## src/rtl/sample_streamer.sv

```systemverilog
// sample_streamer
// Playback stage behind the cellular-RAM controller. Fetches 16-bit sample
// words from an address window over a req/ack read port and buffers them in
// a small FIFO. It releases one word per sample-rate tick to the audio path.
// Supports one-shot and looped playback, and flags underruns and completion.
//
// Ports
//   clk, rst          system clock, asynchronous active-high reset
//   enable            run request; rising edge starts, low stops playback
//   loop              1 = wrap to start_addr after end_addr, 0 = one-shot
//   start_addr        first word address, captured at start
//   end_addr          last word address (inclusive), captured at start
//   rd_req, rd_addr   registered read request / word address to the RAM
//   rd_ack, rd_data   one-cycle acknowledge with the read data
//   sample            current output sample, holds between ticks
//   sample_valid      one-cycle pulse when sample is updated
//   underrun          sticky: a tick found the FIFO empty while fetching
//   busy              playback active (any state but idle)
//   done              sticky: one-shot playback has completed
module sample_streamer #(
  parameter int SAMPLE_DIV = 2268,
  parameter int FIFO_DEPTH = 4
) (
  input  logic        clk,
  input  logic        rst,
  input  logic        enable,
  input  logic        loop,
  input  logic [25:0] start_addr,
  input  logic [25:0] end_addr,
  output logic        rd_req,
  output logic [25:0] rd_addr,
  input  logic        rd_ack,
  input  logic [15:0] rd_data,
  output logic [15:0] sample,
  output logic        sample_valid,
  output logic        underrun,
  output logic        busy,
  output logic        done
);

  localparam int PTR_W = $clog2(FIFO_DEPTH);
  localparam int CNT_W = PTR_W + 1;
  localparam int DIV_W = $clog2(SAMPLE_DIV);
  localparam logic [DIV_W-1:0] DIV_RELOAD = DIV_W'(SAMPLE_DIV - 1);
  localparam logic [CNT_W-1:0] FIFO_FULL  = CNT_W'(FIFO_DEPTH);

  typedef enum logic [1:0] {
    ST_IDLE,
    ST_FILL,
    ST_DRAIN
  } state_t;

  state_t state;
  state_t state_next;

  logic [25:0]      start_r;
  logic [25:0]      end_r;
  logic [25:0]      addr;
  logic             addr_end_flag;
  logic             armed;

  logic [15:0]      fifo_mem [FIFO_DEPTH];
  logic [PTR_W-1:0] wr_ptr;
  logic [PTR_W-1:0] rd_ptr;
  logic [CNT_W-1:0] fifo_count;

  logic [DIV_W-1:0] div_cnt;

  logic tick;
  logic ack_take;
  logic start;
  logic push;
  logic pop;
  logic flush;
  logic issue;
  logic set_underrun;
  logic set_done;

  assign busy     = (state != ST_IDLE);
  assign tick     = busy && (div_cnt == '0);
  assign ack_take = rd_req && rd_ack;

  // State register for the playback controller.
  always_ff @(posedge clk or posedge rst) begin
    if (rst) begin
      state <= ST_IDLE;
    end else begin
      state <= state_next;
    end
  end

  // Next-state and per-cycle strobes. A start needs enable high while armed,
  // and armed is only set once enable has been seen low. So a finished
  // one-shot with enable still high stays idle. A restart requested during
  // DRAIN is honoured as soon as we are back in idle. Reads acknowledged
  // after enable falls are not pushed, so their data is dropped.
  always_comb begin
    state_next   = state;
    start        = 1'b0;
    push         = 1'b0;
    pop          = 1'b0;
    flush        = 1'b0;
    issue        = 1'b0;
    set_underrun = 1'b0;
    set_done     = 1'b0;
    unique case (state)
      ST_IDLE: begin
        if (enable && armed) begin
          start      = 1'b1;
          state_next = ST_FILL;
        end
      end
      ST_FILL: begin
        if (!enable) begin
          state_next = ST_DRAIN;
        end else begin
          push = ack_take;
          if (tick) begin
            if (fifo_count != '0) begin
              pop = 1'b1;
            end else if (!addr_end_flag) begin
              set_underrun = 1'b1;
            end else begin
              set_done   = 1'b1;
              state_next = ST_IDLE;
            end
          end
          issue = !rd_req && !addr_end_flag && (fifo_count < FIFO_FULL);
        end
      end
      ST_DRAIN: begin
        if (!rd_req || rd_ack) begin
          flush      = 1'b1;
          state_next = ST_IDLE;
        end
      end
      default: begin
        state_next = ST_IDLE;
      end
    endcase
  end

  // Start latch: armed drops when a playback starts and is re-armed by any
  // cycle with enable low.
  always_ff @(posedge clk or posedge rst) begin
    if (rst) begin
      armed <= 1'b1;
    end else if (start) begin
      armed <= 1'b0;
    end else if (!enable) begin
      armed <= 1'b1;
    end
  end

  // Read port and fetch address. The first read goes out on the start edge
  // itself. Afterwards rd_req is held until its ack, dropped for at least
  // one cycle, and re-raised only when the FIFO has room. Since at most one
  // read is outstanding, checking rd_req low accounts for in-flight data.
  always_ff @(posedge clk or posedge rst) begin
    if (rst) begin
      rd_req        <= 1'b0;
      rd_addr       <= '0;
      start_r       <= '0;
      end_r         <= '0;
      addr          <= '0;
      addr_end_flag <= 1'b0;
    end else begin
      if (start) begin
        start_r       <= start_addr;
        end_r         <= end_addr;
        addr          <= start_addr;
        addr_end_flag <= 1'b0;
      end else if (push) begin
        if (addr == end_r) begin
          if (loop) begin
            addr <= start_r;
          end else begin
            addr_end_flag <= 1'b1;
          end
        end else begin
          addr <= addr + 26'd1;
        end
      end

      if (start) begin
        rd_req  <= 1'b1;
        rd_addr <= start_addr;
      end else if (ack_take) begin
        rd_req <= 1'b0;
      end else if (issue) begin
        rd_req  <= 1'b1;
        rd_addr <= addr;
      end
    end
  end

  // FIFO storage; no reset needed because occupancy gates every read.
  always_ff @(posedge clk) begin
    if (push) begin
      fifo_mem[wr_ptr] <= rd_data;
    end
  end

  // FIFO pointers and occupancy. A simultaneous push and pop leaves the
  // occupancy unchanged. Start and drain both empty it.
  always_ff @(posedge clk or posedge rst) begin
    if (rst) begin
      wr_ptr     <= '0;
      rd_ptr     <= '0;
      fifo_count <= '0;
    end else if (start || flush) begin
      wr_ptr     <= '0;
      rd_ptr     <= '0;
      fifo_count <= '0;
    end else begin
      if (push) begin
        wr_ptr <= wr_ptr + PTR_W'(1);
      end
      if (pop) begin
        rd_ptr <= rd_ptr + PTR_W'(1);
      end
      if (push && !pop) begin
        fifo_count <= fifo_count + CNT_W'(1);
      end else if (pop && !push) begin
        fifo_count <= fifo_count - CNT_W'(1);
      end
    end
  end

  // Sample-rate divider. It is reloaded on start, so the first tick lands
  // exactly SAMPLE_DIV cycles after the start edge.
  always_ff @(posedge clk or posedge rst) begin
    if (rst) begin
      div_cnt <= '0;
    end else if (start) begin
      div_cnt <= DIV_RELOAD;
    end else if (busy) begin
      if (div_cnt == '0) begin
        div_cnt <= DIV_RELOAD;
      end else begin
        div_cnt <= div_cnt - DIV_W'(1);
      end
    end
  end

  // Output sample and status flags. The sample only changes on a pop, so it
  // holds through underruns, stops and completion. Both status flags are
  // sticky until the next start.
  always_ff @(posedge clk or posedge rst) begin
    if (rst) begin
      sample       <= '0;
      sample_valid <= 1'b0;
      underrun     <= 1'b0;
      done         <= 1'b0;
    end else begin
      sample_valid <= pop;
      if (pop) begin
        sample <= fifo_mem[rd_ptr];
      end
      if (start) begin
        underrun <= 1'b0;
        done     <= 1'b0;
      end else begin
        if (set_underrun) begin
          underrun <= 1'b1;
        end
        if (set_done) begin
          done <= 1'b1;
        end
      end
    end
  end

endmodule
```

## config.mk

```make
export PLATFORM = asap7
export DESIGN_NAME = sample_streamer
export DESIGN_NICKNAME = d
export VERILOG_FILES = /design/src/rtl/sample_streamer.sv
export SDC_FILE = /design/constraint.sdc
export NUM_CORES = 1
export LEC_CHECK = 0
export BUFFER_PORTS_ARGS = -buffer_cell BUFx2_ASAP7_75t_R
export CELL_PAD_IN_SITES_DETAIL_PLACEMENT = 1
export CELL_PAD_IN_SITES_GLOBAL_PLACEMENT = 1
export CORE_ASPECT_RATIO = 1.4
export CORE_MARGIN = 1.2
export CORE_UTILIZATION = 52
export CORNER = TC
export CTS_CLUSTER_SIZE = 14
export DETAILED_ROUTE_END_ITERATION = 16
export PLACE_DENSITY = 0.94
export SYNTH_ARGS = -nofsm -noshare
export SYNTH_HDL_FRONTEND = slang
export SYNTH_SLANG_ARGS = --single-unit
```

## constraint.sdc

```tcl
# times in ps, capacitances in fF
create_clock -name clk -period 1140 [get_ports clk]
set_input_delay 114 -clock clk [delete_from_list [all_inputs] [get_ports clk]]
set_output_delay 114 -clock clk [all_outputs]
set_load 10 [all_outputs]
```

==> results.yml, run 1 <==
sta:
  fin_tns_setup_ps: 0
  rsz0062_at_grt: "false"
  relSlewSlack_pct: -47.2
  fin_crit_sh_pct: 50.7
  fin_skew_ps: 7.45
  fmaxAchievable_mhz: 1730
  setup_ws_ps: 562
  setup_viol: 0
  post-route-min-period_ps: 578
  final_hold_viol_count: 0
  worstMarginPinSlew_ps: 471
  report.final.slew_viol_count: 117
yosys:
  ys_seq_area_share_pct: 47.4
  synth_top_cell_area_share_pct: 35.5
  synth_adder_area_share_pct: 0
  yosysTopAreaCell: "DFFASRHQNx1"
  synth_comb_area_leader: "compound AO/OA/AOI/OAI gates"
  synth-seq-cells: 211
  syn_area_um2: 157
  synth_compound_area_share_pct: 23.3
  synthSimpleGateAreaFrac_pct: 18.7
  yosys_warnings: 1
  synth_ff_type: "DFFASRHQNx1"
  ys_top_cells_by_area: "DFFASRHQNx1, DFFHQNx1, AO21x1"
  synth.distinct_cells: 38
  avgSynthCellArea_um2: 0.140
  synth_xor_area_share_pct: 3.30
  synthCells: 1123
  synthArstFlopShare_pct: 69.7
setup_path:
  worstSetupStartpoint: "addr[16]"
  arrival_ps: 658
  required_ps: 1220
  timing.rr.start: "addr[16]"
  end_kind: "flop"
  cp_max_fo: 54
  startpoint_type: "flop"
  path_class: "reg -> reg"
pwr:
  power.total_w: 0.000972
  p_per_area_nw_per_um2: 5460
  ir_worst_vdd_uv: 2100
  leakagePower_nw: 130
final_layout:
  final_nets: 1426
  fillers: 2187
  diodes: 0
  area_growth_pct: 13.4
  stdcell_area_um2: 178
  drive_gt1_share_pct: 28.2
  mostFrequentLayoutCells: "DFFASRHQNx1, TIEHIx1, INVx1"
global_route:
  gr-usage-all-layers_pct: 11.3
  m2_usage_pct: 23.0
  grt_pass1_wl_um: 5730
  grt_max_degree: 142
  grt_overflow: 0
  top_usage_layer: "M3"
  grt_use_m3_pct: 26.0
  grt_pass1_vias: 10751
  grt_use_m4_pct: 2.27
clocking:
  htreeDepth: 1
  insertion_delay_ps: 99
  cts_root_buf: "BUFx4"
  path_clk_slew_ps: 17
  cts_buffers: 25
  post_cts.repair.setup_buffers: 0
  cts.sinks: 211
  cts_buffer_depth: 3
  cts_tree: "done"
  post_cts_resize_count: 0
  ctsHoldBuffers: 0
routing:
  vias_per_cell: 7.32
  wl_per_cell_um: 2.43
  first_iter_violations: 284
  vias: 11139
  dr.pass1.iters: 4
  wirelength_um: 3700
  drcViolationCount: 0
  final_antenna_net_count: 0
floorplanning:
  die_w_um: 17.1
  core.rowCount: 75
  initial_utilization_pct: 52.9
  dieArea_um2: 392
  num_io_pins: 120
  core-area_um2: 296
  fp.dieH_um: 23.0
place:
  dp_worst_setup_slack_ps: 593
  port_buffers: 119
  placed_area_um2: 172
  dp_hpwl_um: 2600
  gp_congestion: 0.604
run:
  cap_violations: 0
outcome:
  status: "finished with violations"
  violations: "max-slew violations"
min_path:
  hold_class: "in -> async"
[flip-flops by register name (all words and copies together) (netlist names)]
signal         cells
rd_ptr             2
sample_valid       1
done               1
state              2
end_r             26
wr_ptr             2
armed              1
fifo_mem          64
sample            16
underrun           1
start_r           26
addr_end_flag      1
rd_addr           26
addr              26
rd_req             1
div_cnt           12
fifo_count         3
[per-stage QoR]
| stage | std cells | hold slack (ps) | util, % |
|---|---|---|---|
| floorplan | 1269 | 56.2 | - |
| global placement | 1476 | 58.0 | 58.0 |
| detailed placement | 1476 | 58.6 | 58.0 |
| CTS | 1521 | 32.8 | 60.0 |
| global route | 1521 | 29.8 | 60.0 |
| finish | 1521 | 30.4 | 60.0 |
[power by group]
group          total, W  internal [W]  switching, W  leakage (nW)
registers      0.000387      0.000317     0.0000701          39.5
clock network  0.000169     0.0000892     0.0000797          7.48
logic          0.000416      0.000194      0.000222          83.0
total          0.000972      0.000600      0.000372           130
[logic make-up after synthesis]
logic type | after synthesis
and+or+nand+nor | 324
xor gates and xnor gates | 32
buffers and inverters | 209
DFF | 211
AOI/OAI and AO/OA | 346
other | 1
[worst paths after layout]
check,to,slack [ps],depth (start not counted)
worst min-delay path,rd_addr[17],30,2
worst max-delay path,addr[24],562,8
max in group asynchronous,rd_addr[11],945,3
min in group clk,rd_addr[10],37,2
worst max register to register,addr[24],562,8
worst min register to register,start_r[18],58,1
[area by class of cell]
cell class | count | area [µm²] | area share (%)
clock buffer | 39 | 5.53 | 3.11
clock inverter | 6 | 0.598 | 0.336
timing repair buffer | 129 | 9.61 | 5.40
inverter | 137 | 6.04 | 3.39
multi-input combinational | 702 | 71.0 | 39.9
sequential | 211 | 74.4 | 41.8
tie | 147 | 6.43 | 3.61
tap | 150 | 4.37 | 2.46
[layer usage]
metal / wire length, µm / up-vias
M7: 0 / -
M6: 0 / 0
M5: 131 / 0
M4: 324 / 112
M3: 2070 / 649
M2: 1180 / 6287
M1: - / 4091
[worst max-delay path, cell delays in order (launching register included)]
cell	delay [ps]
DFFASRHQNx1	88
XOR2x2	42
OR4x1	37
OR4x1	39
OR4x1	39
BUFx3	46
OAI21x1	106
AND2x2	67
AO221x2	44
[Yosys cell counts, drive strengths merged, types with 13 or more instances]
cell type	count
DFFASRHQN	147
INV	137
AO21	131
NAND2	94
NOR2	84
OA21	80
BUF	72
DFFHQN	64
OA211	56
OR3	37
AND3	31
AND2	23
OAI21	20
OR2	20
XOR2	19
AOI21	16
OR4	14
AO221	13
XNOR2	13
Power figures use the tool's default switching activity.
==> run 2: changes to the inputs <==
Settings changed: ABC_AREA set to 1, CORE_UTILIZATION 52 to 49, PLACE_DENSITY 0.94 to 0.9.
Clock period 1140 ps to 559 ps, I/O delays scaled along.
==> run 2 against run 1 <==
  * The run now ends clean
  * Power increased by 140%
  * Final cell count increased by 9.7%
  * First-iteration DRC count decreased by 23%
  * Count of clock-buffer cells in the layout decreased by 8
  * Non-clock buffer count increased by 60
  * Via count increased by 4.0%
  * Clock power increased by 140%
  * Hold slack got worse by 28 ps
  * Flip-flop and latch count unchanged
  * Design area increased by 9.1%
  * Largest power group unchanged
==> results.yml, run 2 <==
setup_path:
  end_kind: "flop"
  startpoint_type: "flop"
  arrival_ps: 474
  path_class: "reg -> reg"
  cp_max_fo: 21
  required_ps: 626
  worst-r2r-cell-count: 10
floorplanning:
  initial_utilization_pct: 49.8
  die_w_um: 18.0
  fp.dieH_um: 24.3
  num_io_pins: 120
  core.rowCount: 80
  core-area_um2: 337
  dieArea_um2: 439
clocking:
  htreeDepth: 1
  cts.sinks: 211
  cts_buffer_depth: 3
  cts_tree: "done"
  insertion_delay_ps: 88
  cts_root_buf: "BUFx8"
  post_cts_resize_count: 0
  path_clk_slew_ps: 13
  cts_buffers: 19
sta:
  relSlewSlack_pct: 27.4
  fmaxAchievable_mhz: 2460
  setup_viol: 0
  report.final.slew_viol_count: 0
  final_hold_viol_count: 0
  worstMarginPinSlew_ps: 232
  fin_crit_sh_pct: 72.8
  setup_ws_ps: 152
  rsz0062_at_grt: "false"
  post-route-min-period_ps: 407
  fin_skew_ps: 8.72
  fin_tns_setup_ps: 0
yosys:
  synth_compound_area_share_pct: 21.3
  synthSimpleGateAreaFrac_pct: 21.4
  synthArstFlopShare_pct: 69.7
  yosysTopAreaCell: "DFFASRHQNx1"
  synth_comb_area_leader: "simple AND/OR/NAND/NOR gates"
  synthCells: 1210
  yosysMostFrequentCell: "NAND2x1"
  syn_area_um2: 168
  synth_ff_type: "DFFASRHQNx1"
  yosys_warnings: 1
  ys_top_cells_by_area: "DFFASRHQNx1, DFFHQNx1, NAND2x1"
  synth_adder_area_share_pct: 0
  synth.distinct_cells: 38
  synth_xor_area_share_pct: 5.68
  synthTopCellsByCount: "NAND2x1, DFFASRHQNx1, INVx1"
  ys_seq_area_share_pct: 44.3
  avgSynthCellArea_um2: 0.139
  synth_top_cell_area_share_pct: 33.2
  synth-seq-cells: 211
routing:
  drcViolationCount: 0
  vias_per_cell: 6.94
  wl_per_cell_um: 2.32
  first_iter_violations: 220
  dr.pass1.iters: 4
  final_antenna_net_count: 0
  wirelength_um: 3870
  vias: 11583
final_layout:
  mostFrequentLayoutCells: "BUFx2, NAND2x1, DFFASRHQNx1, TIEHIx1"
  largest_reg_flops: 64
  drive_gt1_share_pct: 27.0
  final_common_cell: "BUFx2"
  area_growth_pct: 15.5
  diodes: 0
  regMostFlops: "fifo_mem"
  final_nets: 1570
pwr:
  ir_worst_vdd_uv: 6410
  p_per_area_nw_per_um2: 11900
  leakagePower_nw: 143
global_route:
  grt_pass1_vias: 11374
  gr-usage-all-layers_pct: 10.6
  grt_overflow: 0
  grt_max_degree: 84
  grt_pass1_wl_um: 6060
min_path:
  hold_class: "in -> reg"
  whs_path_depth: 3
place:
  gp_congestion: 0.574
  dp_hpwl_um: 2690
  dp_worst_setup_slack_ps: 160
  port_buffers: 119
run:
  cap_violations: 0
outcome:
  status: "finished, final reports clean"
[run 2: cells by family (layout without fill, tap and decap cells)]
family                    after synthesis  in the layout
and+or+nand+nor                       392            392
xor gates and xnor gates               58             58
buffers and inverters                 202            355
other                                   1            147
DFF                                   211            211
AOI/OAI and AO/OA                     346            346
[run 2: what timing repair did]
item                                   in CTS  in global routing
endpoints found under the hold margin     103                  0
setup buffers                               0                  0
hold buffers                               54                  0
[run 2: final cells by class]
type	instances	area [µm²]
sequential	211	74.4
fill	2399	143
multi-input combinational	796	81.4
inverter	133	5.93
tie	147	6.43
clock inverter	2	0.496
timing repair buffer	189	14.2
tap	160	4.67
clock buffer	31	6.53
[run 2: path summary, 6_finish.rpt]
path / start / endpoint / slack, ps
setup / recovery: state[1] / rd_addr[17] / 152
hold / removal: enable / armed / 3
setup reg to reg: state[1] / rd_addr[17] / 152
hold reg to reg: fifo_mem[0][0] / fifo_mem[0][0] / 66
max in group asynchronous: rst / div_cnt[0] / 405
min in group asynchronous: rst / rd_addr[15] / 13
[run 2: metal layers]
layer / wire [µm] / vias up / share of wire [%] / global-route usage (%)
M1: - / 4310 / - / -
M2: 1270 / 6522 / 33 / 21.5
M3: 2180 / 642 / 56 / 25.1
M4: 306 / 107 / 7.9 / 2.06
M5: 111 / 2 / 2.9 / 2.21
M6: 0 / 0 / 0 / 0
M7: 0 / - / 0 / 0
[run 2: per-stage QoR]
step                      hold WS [ps]  total power [W]  util (%)  instances  instance area [µm²]
final                             2.76          0.00231      57.6       1669                  194
after global routing            0.0922          0.00238      57.6       1669                  194
after CTS                         1.14          0.00231      57.6       1669                  194
after detailed placement          65.5          0.00189      54.3       1582                  183
after global placement            65.6          0.00186      54.2       1581                  183
after floorplan                   63.8          0.00177         -       1356                  174
[run 2: worst max-delay path: stages, from the launching register on]
cell and delay [ps]:
DFFASRHQNx1 67, INVx1 17, NOR2x1 16, NAND2x1 28
NOR2x1 22, AND3x1 20, BUFx3 35, NOR2x1 78
BUFx3 53, AND2x2 28, AO21x1 16
[run 2: where the power goes]
| group | switching (W) | total (W) | internal [W] |
|---|---|---|---|
| clock network | 0.000176 | 0.000414 | 0.000238 |
| logic | 0.000601 | 0.00108 | 0.000476 |
| registers | 0.000160 | 0.000819 | 0.000659 |
| total | 0.000937 | 0.00231 | 0.00137 |
==> run 3: changes to the inputs <==
Settings changed: CORE_UTILIZATION 49 to 44, PLACE_DENSITY 0.9 to 0.86.
Clock period 559 ps to 340 ps, I/O delays scaled along.
==> run 3 against run 2 <==
  * Clock skew up 1.2 ps
  * Via count up 5.8%
  * Critical path depth unchanged
==> results.yml, run 3 (synthesis gave the netlist of run 2 again) <==
outcome:
  status: "finished, final reports clean"
global_route:
  gr-usage-all-layers_pct: 10.6
  grt_pass1_vias: 12302
  grt_pass1_wl_um: 6610
  grt_max_degree: 66
  grt_overflow: 0
clocking:
  cts.sinks: 211
  cts_root_buf: "BUFx8"
  cts_buffer_depth: 3
  cts_tree: "done"
  insertion_delay_ps: 89
  cts_buffers: 19
  path_clk_slew_ps: 13
  htreeDepth: 1
setup_path:
  timing.rr.start: "end_r[8]"
  worstSetupStartpoint: "end_r[8]"
  required_ps: 405
  path_class: "reg -> reg"
  end_kind: "flop"
  cp_max_fo: 23
  startpoint_type: "flop"
  arrival_ps: 399
  worst-r2r-cell-count: 10
  crit_slowest_cell: "DFFASRHQNx1"
  path_cells: "XOR2x2, NOR2x1, NAND2x1, NOR2x1, NAND2x1, NOR2x2, BUFx6f, AOI21x1, OAI21x1, OAI21x1"
  slowest_delay_ps: 73
pwr:
  p_per_area_nw_per_um2: 19200
  ir_worst_vdd_uv: 11800
  leakagePower_nw: 159
sta:
  relSlewSlack_pct: 35.2
  fin_skew_ps: 9.89
  post-route-min-period_ps: 334
  report.final.slew_viol_count: 0
  setup_viol: 0
  worstMarginPinSlew_ps: 207
  hold_slack_ps: 3.07
  final_hold_viol_count: 0
  fmaxAchievable_mhz: 2990
  fin_crit_sh_pct: 98.2
final_layout:
  fillers: 2641
  final_common_cell: "BUFx2"
  final_nets: 1715
  mostFrequentLayoutCells: "BUFx2, NAND2x1, DFFASRHQNx1, TIEHIx1"
  diodes: 0
  area_growth_pct: 22.8
  regMostFlops: "fifo_mem"
  drive_gt1_share_pct: 33.5
  stdcell_area_um2: 206
  largest_reg_flops: 64
routing:
  dr.pass1.iters: 5
  vias: 12256
  drcViolationCount: 0
  m2_length_um: 1350
  wirelength_um: 4270
  final_antenna_net_count: 0
  m4_length_um: 322
  first_iter_violations: 250
  wl_per_cell_um: 2.34
  route.m3.wl_um: 2490
  vias_per_cell: 6.72
floorplanning:
  initial_utilization_pct: 44.4
  core.rowCount: 85
  core-area_um2: 378
  num_io_pins: 120
  dieArea_um2: 483
  fp.dieH_um: 25.5
  die_w_um: 18.9
min_path:
  hold_class: "in -> reg"
  whs_path_depth: 4
  hold_start: "end_addr[9]"
place:
  port_buffers: 119
  placed_area_um2: 188
  gp_congestion: 0.562
  dp_hpwl_um: 2790
run:
  cap_violations: 0
## run 3: cell types whose count changed in the layout (fill, tap and decap cells not counted)
cell	delta
BUFx6f	+13
BUFx2	+103
BUFx3	+30
## run 3: worst max-delay path, delay by kind of cell (launching register included)
family                    cells  cell delay, ps
and+or+nand+nor               5              93
DFF                           1              73
AOI/OAI and AO/OA             3              55
xor gates and xnor gates      1              44
buffers and inverters         1              31
## run 3: cell type report
class / instances / area [µm²] / share of cell area (%)
timing repair buffer: 334 / 26.1 / 12.7
multi-input combinational: 796 / 81.4 / 39.4
clock inverter: 2 / 0.496 / 0.240
inverter: 133 / 5.93 / 2.88
tap: 170 / 4.96 / 2.40
tie: 147 / 6.43 / 3.12
sequential: 211 / 74.4 / 36.0
clock buffer: 32 / 6.60 / 3.20
## run 3: routing by layer
| metal | part of all wire [%] | GRT usage [%] | vias to the layer above |
|---|---|---|---|
| M6 | 0 | 0 | 0 |
| M7 | 0 | 0 | - |
| M2 | 32 | 20.4 | 6900 |
| M4 | 7.5 | 1.77 | 83 |
| M5 | 2.6 | 2.13 | 0 |
| M1 | - | - | 4607 |
| M3 | 58 | 26.1 | 666 |
## run 3: where the power goes
part / internal, W / leakage (nW) / switching, W
logic: 0.000885 / 110 / 0.00109
clock network: 0.000395 / 10.3 / 0.000293
registers: 0.00108 / 38.3 / 0.000229
total: 0.00236 / 159 / 0.00161
## run 3: repair_timing
item	4_1_cts	5_1_grt
setup buffers	0	2
setup endpoints to repair	0	4
hold buffers	150	6
endpoints found under the hold margin	207	6
resized for setup	0	0
## run 3: stage by stage
step / TNS [ps] / setup WS (ps) / power [W] / cells / utilization (%)
2_1_floorplan: 0 / 16.5 / 0.00291 / 1356 / -
3_3_place_gp: 0 / 23.5 / 0.00316 / 1633 / 49.7
3_5_place_dp: 0 / 17.1 / 0.00319 / 1633 / 49.7
4_1_cts: 0 / 15.2 / 0.00394 / 1817 / 54.4
5_1_grt: -0.642 / -0.642 / 0.00409 / 1825 / 54.6
6_report: 0 / 5.97 / 0.00397 / 1825 / 54.6
## run 3: final timing paths
check / end / slack [ps]
worst max-delay path: addr[25] / 6
worst min-delay path: end_r[9] / 3
worst max register to register: addr[25] / 6
worst min register to register: fifo_mem[0][11] / 66
max in group asynchronous: sample[6] / 188
min in group asynchronous: rd_addr[13] / 4
